File: src/rtl/id_ex_stage.sv
// ID/EX pipeline register with execute-stage forwarding muxes, branch target and redirect decision.
// Registered fields move one cycle from D to E; ALU operands and PC redirect are combinational from E state.
module id_ex_stage #(
  parameter int WIDTH   = 32,
  parameter int REGADDR = 5
) (
  input  logic               clk,
  input  logic               reset,
  input  logic               FlushE,
  input  logic               StallE,
  input  logic [WIDTH-1:0]   RD1D,
  input  logic [WIDTH-1:0]   RD2D,
  input  logic [WIDTH-1:0]   ImmExtD,
  input  logic [WIDTH-1:0]   PCD,
  input  logic [WIDTH-1:0]   PCPlus4D,
  input  logic [REGADDR-1:0] Rs1D,
  input  logic [REGADDR-1:0] Rs2D,
  input  logic [REGADDR-1:0] RdD,
  input  logic               RegWriteD,
  input  logic               MemWriteD,
  input  logic               JumpD,
  input  logic               BranchD,
  input  logic               ALUSrcD,
  input  logic [1:0]         ResultSrcD,
  input  logic [2:0]         ALUControlD,
  input  logic [1:0]         ForwardAE,
  input  logic [1:0]         ForwardBE,
  input  logic [WIDTH-1:0]   ALUResultM,
  input  logic [WIDTH-1:0]   ResultW,
  input  logic               ZeroE,
  output logic [WIDTH-1:0]   SrcAE,
  output logic [WIDTH-1:0]   SrcBE,
  output logic [2:0]         ALUControlE,
  output logic [WIDTH-1:0]   WriteDataE,
  output logic [WIDTH-1:0]   PCTargetE,
  output logic               PCSrcE,
  output logic [REGADDR-1:0] RdE,
  output logic [REGADDR-1:0] Rs1E,
  output logic [REGADDR-1:0] Rs2E,
  output logic [WIDTH-1:0]   PCPlus4E,
  output logic               RegWriteE,
  output logic               MemWriteE,
  output logic [1:0]         ResultSrcE,
  output logic               ValidE
);

  logic [WIDTH-1:0]   rd1_r;
  logic [WIDTH-1:0]   rd2_r;
  logic [WIDTH-1:0]   imm_r;
  logic [WIDTH-1:0]   pc_r;
  logic [WIDTH-1:0]   pcplus4_r;
  logic [REGADDR-1:0] rs1_r;
  logic [REGADDR-1:0] rs2_r;
  logic [REGADDR-1:0] rd_r;
  logic               regwrite_r;
  logic               memwrite_r;
  logic               jump_r;
  logic               branch_r;
  logic               alusrc_r;
  logic [1:0]         resultsrc_r;
  logic [2:0]         aluctrl_r;
  logic               valid_r;

  logic [WIDTH-1:0]   fwd_a_s;
  logic [WIDTH-1:0]   fwd_b_s;
  logic [WIDTH-1:0]   srcb_s;
  logic [WIDTH-1:0]   target_s;
  logic               pcsrc_s;

  // Forwarding select; the reserved code 11 falls back to the register-file value.
  function automatic logic [WIDTH-1:0] fwd_sel(
    input logic [1:0]       sel,
    input logic [WIDTH-1:0] regval,
    input logic [WIDTH-1:0] resw,
    input logic [WIDTH-1:0] alum
  );
    logic [WIDTH-1:0] res;
    case (sel)
      2'b00:   res = regval;
      2'b01:   res = resw;
      2'b10:   res = alum;
      default: res = regval;
    endcase
    return res;
  endfunction

  // Pipeline register: reset beats flush (bubble), flush beats stall, otherwise load.
  always_ff @(posedge clk) begin
    if (reset || FlushE) begin
      rd1_r       <= '0;
      rd2_r       <= '0;
      imm_r       <= '0;
      pc_r        <= '0;
      pcplus4_r   <= '0;
      rs1_r       <= '0;
      rs2_r       <= '0;
      rd_r        <= '0;
      regwrite_r  <= 1'b0;
      memwrite_r  <= 1'b0;
      jump_r      <= 1'b0;
      branch_r    <= 1'b0;
      alusrc_r    <= 1'b0;
      resultsrc_r <= 2'b00;
      aluctrl_r   <= 3'b000;
      valid_r     <= 1'b0;
    end else if (StallE) begin
      valid_r     <= valid_r;
    end else begin
      rd1_r       <= RD1D;
      rd2_r       <= RD2D;
      imm_r       <= ImmExtD;
      pc_r        <= PCD;
      pcplus4_r   <= PCPlus4D;
      rs1_r       <= Rs1D;
      rs2_r       <= Rs2D;
      rd_r        <= RdD;
      regwrite_r  <= RegWriteD;
      memwrite_r  <= MemWriteD;
      jump_r      <= JumpD;
      branch_r    <= BranchD;
      alusrc_r    <= ALUSrcD;
      resultsrc_r <= ResultSrcD;
      aluctrl_r   <= ALUControlD;
      valid_r     <= 1'b1;
    end
  end

  // Execute-stage operand selection and branch resolution; forwarding values are never registered.
  always_comb begin
    fwd_a_s  = fwd_sel(ForwardAE, rd1_r, ResultW, ALUResultM);
    fwd_b_s  = fwd_sel(ForwardBE, rd2_r, ResultW, ALUResultM);
    if (alusrc_r) begin
      srcb_s = imm_r;
    end else begin
      srcb_s = fwd_b_s;
    end
    target_s = pc_r + imm_r;
    pcsrc_s  = jump_r | (branch_r & ZeroE);
  end

  assign SrcAE       = fwd_a_s;
  assign SrcBE       = srcb_s;
  assign WriteDataE  = fwd_b_s;
  assign PCTargetE   = target_s;
  assign PCSrcE      = pcsrc_s;
  assign ALUControlE = aluctrl_r;
  assign RdE         = rd_r;
  assign Rs1E        = rs1_r;
  assign Rs2E        = rs2_r;
  assign PCPlus4E    = pcplus4_r;
  assign RegWriteE   = regwrite_r;
  assign MemWriteE   = memwrite_r;
  assign ResultSrcE  = resultsrc_r;
  assign ValidE      = valid_r;

endmodule

File: config.mk
export PLATFORM = ihp-sg13g2
export DESIGN_NAME = id_ex_stage
export DESIGN_NICKNAME = d
export VERILOG_FILES = /design/src/rtl/id_ex_stage.sv
export SDC_FILE = /design/constraint.sdc
export NUM_CORES = 1
export LEC_CHECK = 0
export BUFFER_PORTS_ARGS = -buffer_cell sg13g2_buf_2
export CELL_PAD_IN_SITES_DETAIL_PLACEMENT = 2
export CELL_PAD_IN_SITES_GLOBAL_PLACEMENT = 2
export CORE_MARGIN = 22
export CORE_UTILIZATION = 25
export CTS_CLUSTER_SIZE = 6
export DETAILED_ROUTE_END_ITERATION = 16
export GPL_TIMING_DRIVEN = 0
export PLACE_DENSITY_LB_ADDON = 0.2
export SYNTH_ARGS = -nofsm -noshare
export SYNTH_HDL_FRONTEND = slang
export SYNTH_SLANG_ARGS = --single-unit
export TNS_END_PERCENT = 100
File: constraint.sdc
create_clock -name clk -period 2.3 [get_ports clk]
set_input_delay 0.23 -clock clk [delete_from_list [all_inputs] [get_ports clk]]
set_output_delay 0.23 -clock clk [all_outputs]
set_load 0.01 [all_outputs]
==> results.cfg, run 1 <==
[drt]
wl_metal3_um = 38600
num_vias = 12300
drt-initial-drc-count = 528
wl_metal4_um = 1370
via_per_inst = 5.45
wl_metal2_um = 46700
drcViolationCount = 0
ant_nets = 0
dr.pass1.iters = 4
wirelength_um = 86700
wl_per_cell_um = 38.5

[placement]
dp_hpwl_um = 72600
io_buffer_count = 440
place.gp.congestion = 0.597
numPlacedInstances = 2104

[clocking]
cts_buffers = 49
cts_tree = done
clock-sinks = 186
root_buffer = buf_16
cts-hold-fix-buffers = 0
clk_pin_slew_worst_paths_ns = 0.02
cts_max_level = 5
clockBufferDepth = 3
clock_latency_ns = 0.30

[global_routing]
grt_use_total_pct = 10.3
gr-total-overflow = 0
grt_pass1_wl_um = 119000
grt_max_degree = 17
antenna_found_initial = 0
grt_pass1_vias = 13600

[pwr]
p_sw_share_pct = 19.9
pwr-share-clk_pct = 44.0
combPwrFrac_pct = 10.7
sequentialPowerShare_pct = 45.2
ir_drop_mv = 10.2
fin_total_pwr_mw = 10.1
p_int_mw = 8.06
p_leak_nw = 3220
power_density_nw_per_um2 = 342
power_switching_mw = 2.00

[sta]
fmax_mhz = 365
relSlewSlack_pct = 83.2
skew_ns = 0
setup_violations = 19
drv_fanout = 1
min_period_ns = 2.74
min_period_over_period_pct = 119
final-max-slew-violation-count = 0
holdWs_ns = 0.106
finalWorstSetupSlack_ns = -0.442
hold_viol = 0
rsz0062_at_grt = yes
worst-slew-pin-transition_ns = 0.420

[setup_path]
end_kind = output pin
critPathMaxFanout = 3
crit_type = register to output pin
crit_chain = xnor2_1, buf_1, nor3_2, buf_1, a221oi_1, or4_1, a221oi_1, buf_2, nor3_2, or4_1, a221oi_1, buf_2, o21ai_1, a21oi_2, xnor2_1, buf_2
start_kind = register
cpPeakStageDelay_ns = 0.26
critPathRequiredTime_ns = 2.07
worst_path_max_delay_cell = or4_1
arrival_ns = 2.51

[yosys]
synth_warnings = 1
synth_comb_area_leader = simple AND/OR/NAND/NOR gates
synthTopCellsByArea = dfrbpq_1, nand2_1, a21oi_1, nand2b_1, a22oi_1
synth-compound-area-share_pct = 17.3
avgSynthCellArea_sq_um = 14.5
synth-simple-area-share_pct = 23.6
netlist_instances = 1393
syn_area_sq_um = 20200
ys_ff_latch = 186
seq_area_frac_synth_pct = 45.1
yosys.area.top_type = dfrbpq_1
synthDominantCellAreaShare_pct = 45.1
synth_xor_area_share_pct = 4.53
synth_ff_type = dfrbpq_1
synth_mux_area_share_pct = 2.17
yosys.cell_types.count = 34

[final_layout]
drive_gt1_share_pct = 26.5
antenna_cells = 0
n_fill_cell = 5658
area_delta_synth_final_pct = 45.6
final-seq-area_sq_um = 9140
multi_input_area_sq_um = 9780
final-instance-count-excl-fill = 2253
fin_nets = 2507

[floorplanning]
core_sq_um = 79400
rows = 74
pin_count = 442
nWellTaps = 0
die_area_sq_um = 108000
die_y_um = 328
die_width_um = 328
start_util_pct = 25.4

[min_path]
hp-class = primary input to register

[status]
status = complete, but fails checks
violations = max-fanout violations, negative setup slack

[run]
max_cap_viol_count = 0
[final timing paths]
path / from / to / slack, ns / cells past startpoint
worst min-delay path: RD1D[24] / rd1_r[24]$_SDFFE_PP0N_ / 0.11 / 3
worst min register to register: rd1_r[24]$_SDFFE_PP0N_ / rd1_r[24]$_SDFFE_PP0N_ / 0.30 / 2
worst max-delay path: imm_r[8]$_SDFFE_PP0N_ / PCTargetE[30] / -0.44 / 16
worst max register to register: pc_r[4]$_SDFFE_PP0N_ / pc_r[4]$_SDFFE_PP0N_ / 1.59 / 4
[synthesized netlist by cell type (all sizes together) (3+ instances only)]
cell    instances
dfrbpq        186
nor3           23
nand2b        194
nor2b           5
a22oi          75
xnor2          47
a21o            8
or4             3
xor2           16
o21ai          57
a21oi         209
or2            14
mux2           24
nand3          13
nor2           37
buf           128
nand2         271
nor4            5
a221oi         11
and2           12
inv            52
[metrics by stage]
stage	worst slack (ns)	TNS (ns)	cell area (sq um)	util, %
floorplan	0.296	0	21500	-
global placement	-0.517	-2.44	25500	32.2
detailed placement	-0.601	-2.94	26100	33.0
CTS	-0.448	-4.89	29200	36.8
global route	-0.628	-7.67	29400	37.0
finish	-0.442	-4.24	29400	37.0
[sequential cells by signal, summed over array words and instances (netlist names)]
name / flops
RdE: 5
branch_r: 1
rd2_r: 32
RegWriteE: 1
ALUControlE: 3
ResultSrcE: 2
imm_r: 32
PCPlus4E: 32
ValidE: 1
rd1_r: 32
jump_r: 1
pc_r: 32
Rs2E: 5
Rs1E: 5
alusrc_r: 1
MemWriteE: 1
[cells in the final DEF, fill, tap and decap left out, types with 12 or more instances in the layout]
| cell | Yosys | layout |
|---|---|---|
| xnor2_1 | 47 | 47 |
| o21ai_1 | 57 | 57 |
| buf_2 | 16 | 469 |
| dfrbpq_1 | 186 | 168 |
| and2_1 | 12 | 12 |
| mux2_1 | 23 | 23 |
| tiehi | 1 | 186 |
| buf_8 | 12 | 17 |
| nand2_1 | 270 | 268 |
| a21oi_1 | 207 | 199 |
| buf_16 | 0 | 49 |
| a22oi_1 | 75 | 75 |
| nand3_1 | 13 | 13 |
| buf_1 | 98 | 260 |
| nor2_1 | 36 | 28 |
| xor2_1 | 16 | 16 |
| inv_1 | 52 | 56 |
| dfrbpq_2 | 0 | 18 |
| nand2b_1 | 194 | 194 |
| nor3_1 | 22 | 15 |
[cell type report]
| cell class | instances | area share, % |
|---|---|---|
| sequential | 186 | 31.1 |
| clock inverter | 6 | 0.111 |
| tie | 186 | 4.59 |
| timing repair buffer | 632 | 18.7 |
| multi-input combinational | 1026 | 33.3 |
| inverter | 52 | 0.975 |
| clock buffer | 49 | 7.56 |
| buffer | 116 | 3.65 |
[power by group through the flow]
| stage | Combinational (mW) | Sequential, mW | Clock [mW] |
|---|---|---|---|
| 3_5_place_dp | 1.06 | 4.57 | 0 |
| 2_1_floorplan | 0.466 | 4.57 | 0 |
| 3_3_place_gp | 0.996 | 4.57 | 0 |
| 4_1_cts | 1.08 | 4.55 | 4.47 |
| 5_1_grt | 1.19 | 4.56 | 4.62 |
| 6_report | 1.08 | 4.55 | 4.43 |
[per-layer routing]
layer	share of wire, %	vias to the layer above	GRT usage [%]
Metal1	-	6304	-
Metal2	54	5824	25.7
Metal3	45	148	16.5
Metal4	1.6	0	0.0754
Metal5	0	-	0
[critical path: cells and delay by family, from the launching register on]
family	cells	cell delay (ns)
compound gates	5	0.49
xor+xnor	2	0.21
buf+inv	5	0.64
flops	1	0.19
simple gates	4	0.68
[kinds of logic (layout without fill, tap and decap cells)]
group | count (synthesis) | count (layout)
and+or+nand+nor | 579 | 579
muxes | 24 | 24
other | 1 | 186
AOI/OAI and AO/OA | 360 | 360
buffers and inverters | 180 | 855
xor gates and xnor gates | 63 | 63
DFF | 186 | 186
[what timing repair did]
| action | CTS | global route |
|---|---|---|
| hold endpoints to repair | 0 | 0 |
| setup buffers | 87 | 39 |
| pin swaps | 39 | 44 |
| resized for setup | 44 | 39 |
| setup endpoints to repair | 20 | 23 |
(Power assumes the default switching activity.)
==> inputs of run 2 (changes only) <==
--- a/config.mk
+++ b/config.mk
@@ -5,6 +5,7 @@
 export SDC_FILE = /design/constraint.sdc
 export NUM_CORES = 1
 export LEC_CHECK = 0
+export ABC_AREA = 1
 export BUFFER_PORTS_ARGS = -buffer_cell sg13g2_buf_2
 export CELL_PAD_IN_SITES_DETAIL_PLACEMENT = 2
 export CELL_PAD_IN_SITES_GLOBAL_PLACEMENT = 2
@@ -14,6 +15,7 @@
 export DETAILED_ROUTE_END_ITERATION = 16
 export GPL_TIMING_DRIVEN = 0
 export PLACE_DENSITY_LB_ADDON = 0.2
+export SETUP_SLACK_MARGIN = 0.15
 export SYNTH_ARGS = -nofsm -noshare
 export SYNTH_HDL_FRONTEND = slang
 export SYNTH_SLANG_ARGS = --single-unit
==> results.cfg, run 2 <==
[status]
status = complete, but fails checks
violations = max-fanout violations, negative setup slack

[yosys]
ys_ff_latch = 186
yosys.area.top_type = dfrbpq_1
synthDominantCellAreaShare_pct = 49.0
synth_commonest_cells = o21ai_1, a21oi_1, inv_1
yosys.cell_types.count = 24
netlist_instances = 1317
synth_warnings = 1
seq_area_frac_synth_pct = 49.0
synthTopCellsByArea = dfrbpq_1, o21ai_1, a21oi_1, inv_1, a22oi_1
synth_ff_type = dfrbpq_1
syn_area_sq_um = 18600
synth_most_common_cell = o21ai_1
avgSynthCellArea_sq_um = 14.1

[setup_path]
critPathMaxFanout = 2
crit_top_cell = buf_1
crit_type = register to output pin
start_kind = register
cpPeakStageDelay_ns = 0.20
cp.buffers_inverters = 30
cp.depth = 39
crit_family = buffers and inverters
r2r_cells = 5
arrival_ns = 3.69
critPathRequiredTime_ns = 2.07
end_kind = output pin
worst_path_max_delay_cell = dfrbpq_2

[sta]
relSlewSlack_pct = 85.6
fmax_mhz = 255
min_period_over_period_pct = 170
worst-slew-pin-transition_ns = 0.360
skew_ns = 0
min_period_ns = 3.92
finalWorstSetupSlack_ns = -1.62
holdWs_ns = 0.0341
rsz0062_at_grt = yes
drv_fanout = 1
setup_violations = 28
hold_viol = 0
final-max-slew-violation-count = 0

[drt]
num_vias = 13300
ant_nets = 0
via_per_inst = 5.43
drcViolationCount = 0
wl_per_cell_um = 37.6
dr.pass1.iters = 5
drt-initial-drc-count = 652
wirelength_um = 92300

[clocking]
clockBufferDepth = 3
cts_tree = done
cts_buffers = 49
cts_max_level = 5
clk_pin_slew_worst_paths_ns = 0.03
clock-sinks = 186
clock_latency_ns = 0.39
root_buffer = buf_8

[pwr]
power_density_nw_per_um2 = 303
p_leak_nw = 2810
sequentialPowerShare_pct = 50.7
pwr-share-clk_pct = 35.5
p_int_mw = 7.12
power_switching_mw = 1.91
p_sw_share_pct = 21.2
combPwrFrac_pct = 13.7
ir_drop_mv = 6.27
fin_total_pwr_mw = 9.03

[final_layout]
n_fill_cell = 5196
layout_common_cells = buf_2, buf_1, o21ai_1
multi_input_area_sq_um = 7550
final-seq-area_sq_um = 9120
fin_util_pct = 40.8
antenna_cells = 0
drive_gt1_share_pct = 26.1
stdcell_area_sq_um = 29800
area_delta_synth_final_pct = 60.5
fin_nets = 2706
final_common_cell = buf_2

[global_routing]
grt_use_total_pct = 11.2
grt_max_degree = 17
grt_pass1_vias = 13900
antenna_found_initial = 1
grt_pass1_wl_um = 121000
gr-total-overflow = 0

[min_path]
whs_path_depth = 3
hp-class = primary input to register

[floorplanning]
die_area_sq_um = 100000
die_y_um = 317
rows = 71
pin_count = 442
core_sq_um = 73000
die_width_um = 317
nWellTaps = 0
start_util_pct = 25.4

[placement]
place.gp.congestion = 0.582
placed_area_sq_um = 24500
dp_hpwl_um = 67000
io_buffer_count = 440

[run]
max_cap_viol_count = 0
==> run 2: metrics by stage <==
stage,worst slack [ns],setup TNS [ns],std cells
finish,-1.62,-28.56,2454
CTS,-0.831,-15.81,2386
global route,-1.85,-34.53,2454
global placement,-0.498,-2.89,1942
detailed placement,-0.537,-3.41,2026
floorplan,0.0505,0,1502
==> run 2: final cells by class <==
class / instances / area share (%)
repair buffers: 895 / 27.7
plain buffers: 89 / 2.17
inverters: 235 / 4.44
multi-input cells: 806 / 25.3
clock inverters: 6 / 0.110
clock buffers: 51 / 5.09
tie cells: 186 / 4.53
flip-flops and latches: 186 / 30.6
==> run 2: path summary, 6_finish.rpt <==
check                                      startpoint                      to  slack (ns)
worst max-delay path             pc_r[1]$_SDFFE_PP0N_            PCTargetE[6]       -1.62
worst max register to register  alusrc_r$_SDFFE_PP0N_   alusrc_r$_SDFFE_PP0N_        1.27
worst min-delay path                         RD2D[16]  rd2_r[16]$_SDFFE_PP0N_        0.03
worst min register to register  rd1_r[9]$_SDFFE_PP0N_   rd1_r[9]$_SDFFE_PP0N_        0.29
==> run 2: tightest hold or removal path, stage by stage <==
cell and delay, ns:
buf_2 0.06, o21ai_1 0.08, a21oi_1 0.03
==> run 2: timing repair <==
| item | in CTS | in global routing |
|---|---|---|
| pin swaps | 5 | 7 |
| setup buffers | 215 | 67 |
| endpoints found under the hold margin | 88 | 1 |
| setup endpoints to repair | 21 | 28 |
| hold buffers | 88 | 1 |
| gates resized for setup | 11 | 67 |
==> run 2: per-layer routing <==
metal   wire (um)  up-vias  GRT usage (%)
Metal5         24        -              0
Metal4       4120        2          0.360
Metal3      38800      331           17.3
Metal2      49400     6424           28.1
Metal1          -     6570              -
==> run 2: power by group through the flow <==
stage	clock network [mW]	logic, mW	registers [mW]
final	3.21	1.24	4.58
after global routing	3.40	1.36	4.59
after CTS	3.24	1.20	4.58
after detailed placement	0	1.07	4.62
after global placement	0	1.01	4.61
after floorplan	0	0.447	4.61
==> run 2: logic make-up (layout without fill, tap and decap cells) <==
| kind of cell | count (synthesis) | after routing | share of synthesized area [%] |
|---|---|---|---|
| compound gates | 550 | 550 | 27.5 |
| buf+inv | 324 | 1276 | 10.6 |
| simple gates | 226 | 226 | 10.4 |
| flops | 186 | 186 | 49.0 |
| xor+xnor | 25 | 25 | 1.95 |
| mux | 5 | 5 | 0.498 |
| other cells | 1 | 186 | 0.0391 |
==> inputs of run 3 (changes only) <==
--- a/config.mk
+++ b/config.mk
@@ -5,7 +5,7 @@
 export SDC_FILE = /design/constraint.sdc
 export NUM_CORES = 1
 export LEC_CHECK = 0
-export ABC_AREA = 1
+export ABC_AREA = 0
 export BUFFER_PORTS_ARGS = -buffer_cell sg13g2_buf_2
 export CELL_PAD_IN_SITES_DETAIL_PLACEMENT = 2
 export CELL_PAD_IN_SITES_GLOBAL_PLACEMENT = 2
@@ -16,6 +16,7 @@
 export GPL_TIMING_DRIVEN = 0
 export PLACE_DENSITY_LB_ADDON = 0.2
 export SETUP_SLACK_MARGIN = 0.15
+export SKIP_LAST_GASP = 1
 export SYNTH_ARGS = -nofsm -noshare
 export SYNTH_HDL_FRONTEND = slang
 export SYNTH_SLANG_ARGS = --single-unit
==> results.cfg, run 3 (synthesized netlist as in run 1, its figures left out) <==
[drt]
num_vias = 12400
drcViolationCount = 0
dr.pass1.iters = 4
wl_per_cell_um = 38.5
via_per_inst = 5.46
drt-initial-drc-count = 561
ant_nets = 0
wirelength_um = 87700

[sta]
relSlewSlack_pct = 82.4
rsz0062_at_grt = yes
skew_ns = 0
drv_fanout = 1
min_period_ns = 3.00
fmax_mhz = 333
finalWorstSetupSlack_ns = -0.699
holdWs_ns = 0.105
min_period_over_period_pct = 130
setup_tns_ns = -8.79
final-max-slew-violation-count = 0
worst-slew-pin-transition_ns = 0.441
hold_viol = 0
setup_violations = 24

[global_routing]
gr-total-overflow = 0
antenna_found_initial = 0
grt_use_total_pct = 10.4
grt_pass1_vias = 13600
grt_pass1_wl_um = 119000
grt_max_degree = 17

[run]
max_cap_viol_count = 0

[placement]
numPlacedInstances = 2104
placed_area_sq_um = 26100
io_buffer_count = 440
dp_hpwl_um = 72600
dp_slack_ns = -0.601
place.gp.congestion = 0.597

[final_layout]
layout_common_cells = buf_2, nand2_1, buf_1
drive_gt1_share_pct = 26.7
stdcell_area_sq_um = 29700
fin_nets = 2534
n_fill_cell = 5620
area_delta_synth_final_pct = 47.3
final-instance-count-excl-fill = 2280
final_common_cell = buf_2
antenna_cells = 0

[clocking]
cts_max_level = 5
clockBufferDepth = 3
cts_tree = done
cts-hold-fix-buffers = 0
clock-sinks = 186
clk_pin_slew_worst_paths_ns = 0.02
cts_buffers = 49
clock_latency_ns = 0.30
root_buffer = buf_16

[pwr]
combPwrFrac_pct = 10.9
ir_drop_mv = 9.36
p_sw_share_pct = 19.8
sequentialPowerShare_pct = 45.2
power_density_nw_per_um2 = 338
pwr-share-clk_pct = 44.0
p_leak_nw = 3210
power_switching_mw = 2.00
p_int_mw = 8.06

[floorplanning]
die_area_sq_um = 108000
die_y_um = 328
nWellTaps = 0
rows = 74
pin_count = 442
die_width_um = 328
start_util_pct = 25.4
core_sq_um = 79400

[setup_path]
r2r-start = imm_r[0]$_SDFFE_PP0N_
arrival_ns = 2.77
worst_path_max_delay_cell = dfrbpq_2
start_kind = register
cpPeakStageDelay_ns = 0.18
crit_type = register to output pin
crit_top_cell = buf_1
r2r-end = imm_r[0]$_SDFFE_PP0N_
reg2reg_slack_ns = 1.57
end_kind = output pin
critPathRequiredTime_ns = 2.07
critPathMaxFanout = 2
r2r_cells = 3

[status]
violations = max-fanout violations, negative setup slack
status = complete, but fails checks

[min_path]
min_to = rd1_r[24]$_SDFFE_PP0N_
hold_path.startpoint = RD1D[24]
hp-class = primary input to register
whs_path_depth = 3
-- run 3: final cells by class --
| cell class | count | area, sq um | area share, % |
|---|---|---|---|
| buffer | 128 | 1260 | 4.24 |
| clock buffer | 49 | 2220 | 7.47 |
| clock inverter | 6 | 32.7 | 0.110 |
| inverter | 52 | 288 | 0.970 |
| multi-input combinational | 1026 | 9760 | 32.8 |
| sequential | 186 | 9120 | 30.7 |
| tie | 186 | 1350 | 4.54 |
| timing repair buffer | 647 | 5700 | 19.2 |
-- run 3: power groups by stage --
stage               logic, mW  clock network, mW  registers (mW)
finish                   1.09               4.42            4.54
global route             1.20               4.62            4.55
CTS                      1.09               4.47            4.54
detailed placement       1.06                  0            4.57
global placement        0.996                  0            4.57
floorplan               0.466                  0            4.57
-- run 3: timing repair --
item / in CTS / in global routing
pin swaps: 33 / 32
gates resized for setup: 39 / 52
endpoints found under the setup margin: 23 / 27
setup buffers: 96 / 25
hold endpoints to repair: 0 / 0
-- run 3: worst max-delay path by stage --
| stage | start | endpoint | slack, ns | depth (start not counted) |
|---|---|---|---|---|
| 2_1_floorplan | imm_r[17]$_SDFFE_PP0N_ | PCTargetE[31] | 0.30 | 13 |
| 3_3_place_gp | imm_r[23]$_SDFFE_PP0N_ | PCTargetE[31] | -0.52 | 14 |
| 3_5_place_dp | imm_r[22]$_SDFFE_PP0N_ | PCTargetE[31] | -0.60 | 13 |
| 4_1_cts | imm_r[17]$_SDFFE_PP0N_ | PCTargetE[30] | -0.50 | 16 |
| 5_1_grt | imm_r[8]$_SDFFE_PP0N_ | PCTargetE[8] | -0.89 | 30 |
| 6_report | imm_r[8]$_SDFFE_PP0N_ | PCTargetE[8] | -0.70 | 30 |
-- run 3: stage by stage --
| step | util (%) | power, mW |
|---|---|---|
| finish | 37.5 | 10.1 |
| global route | 37.5 | 10.4 |
| CTS | 37.0 | 10.1 |
| detailed placement | 33.0 | 5.64 |
| global placement | 32.2 | 5.57 |
| floorplan | - | 5.03 |
-- run 3: worst max-delay path, delay by kind of cell, from the launching register on --
kind,cells,cell delay [ns]
xor gates and xnor gates,2,0.22
buffers and inverters,28,2.07
DFF,1,0.18
-- run 3: layer usage --
| layer | routed length, um | GRT usage (%) | part of all wire [%] |
|---|---|---|---|
| Metal5 | 0 | 0 | 0 |
| Metal4 | 1680 | 0.0873 | 1.9 |
| Metal3 | 38700 | 16.5 | 44 |
| Metal2 | 47300 | 25.9 | 54 |
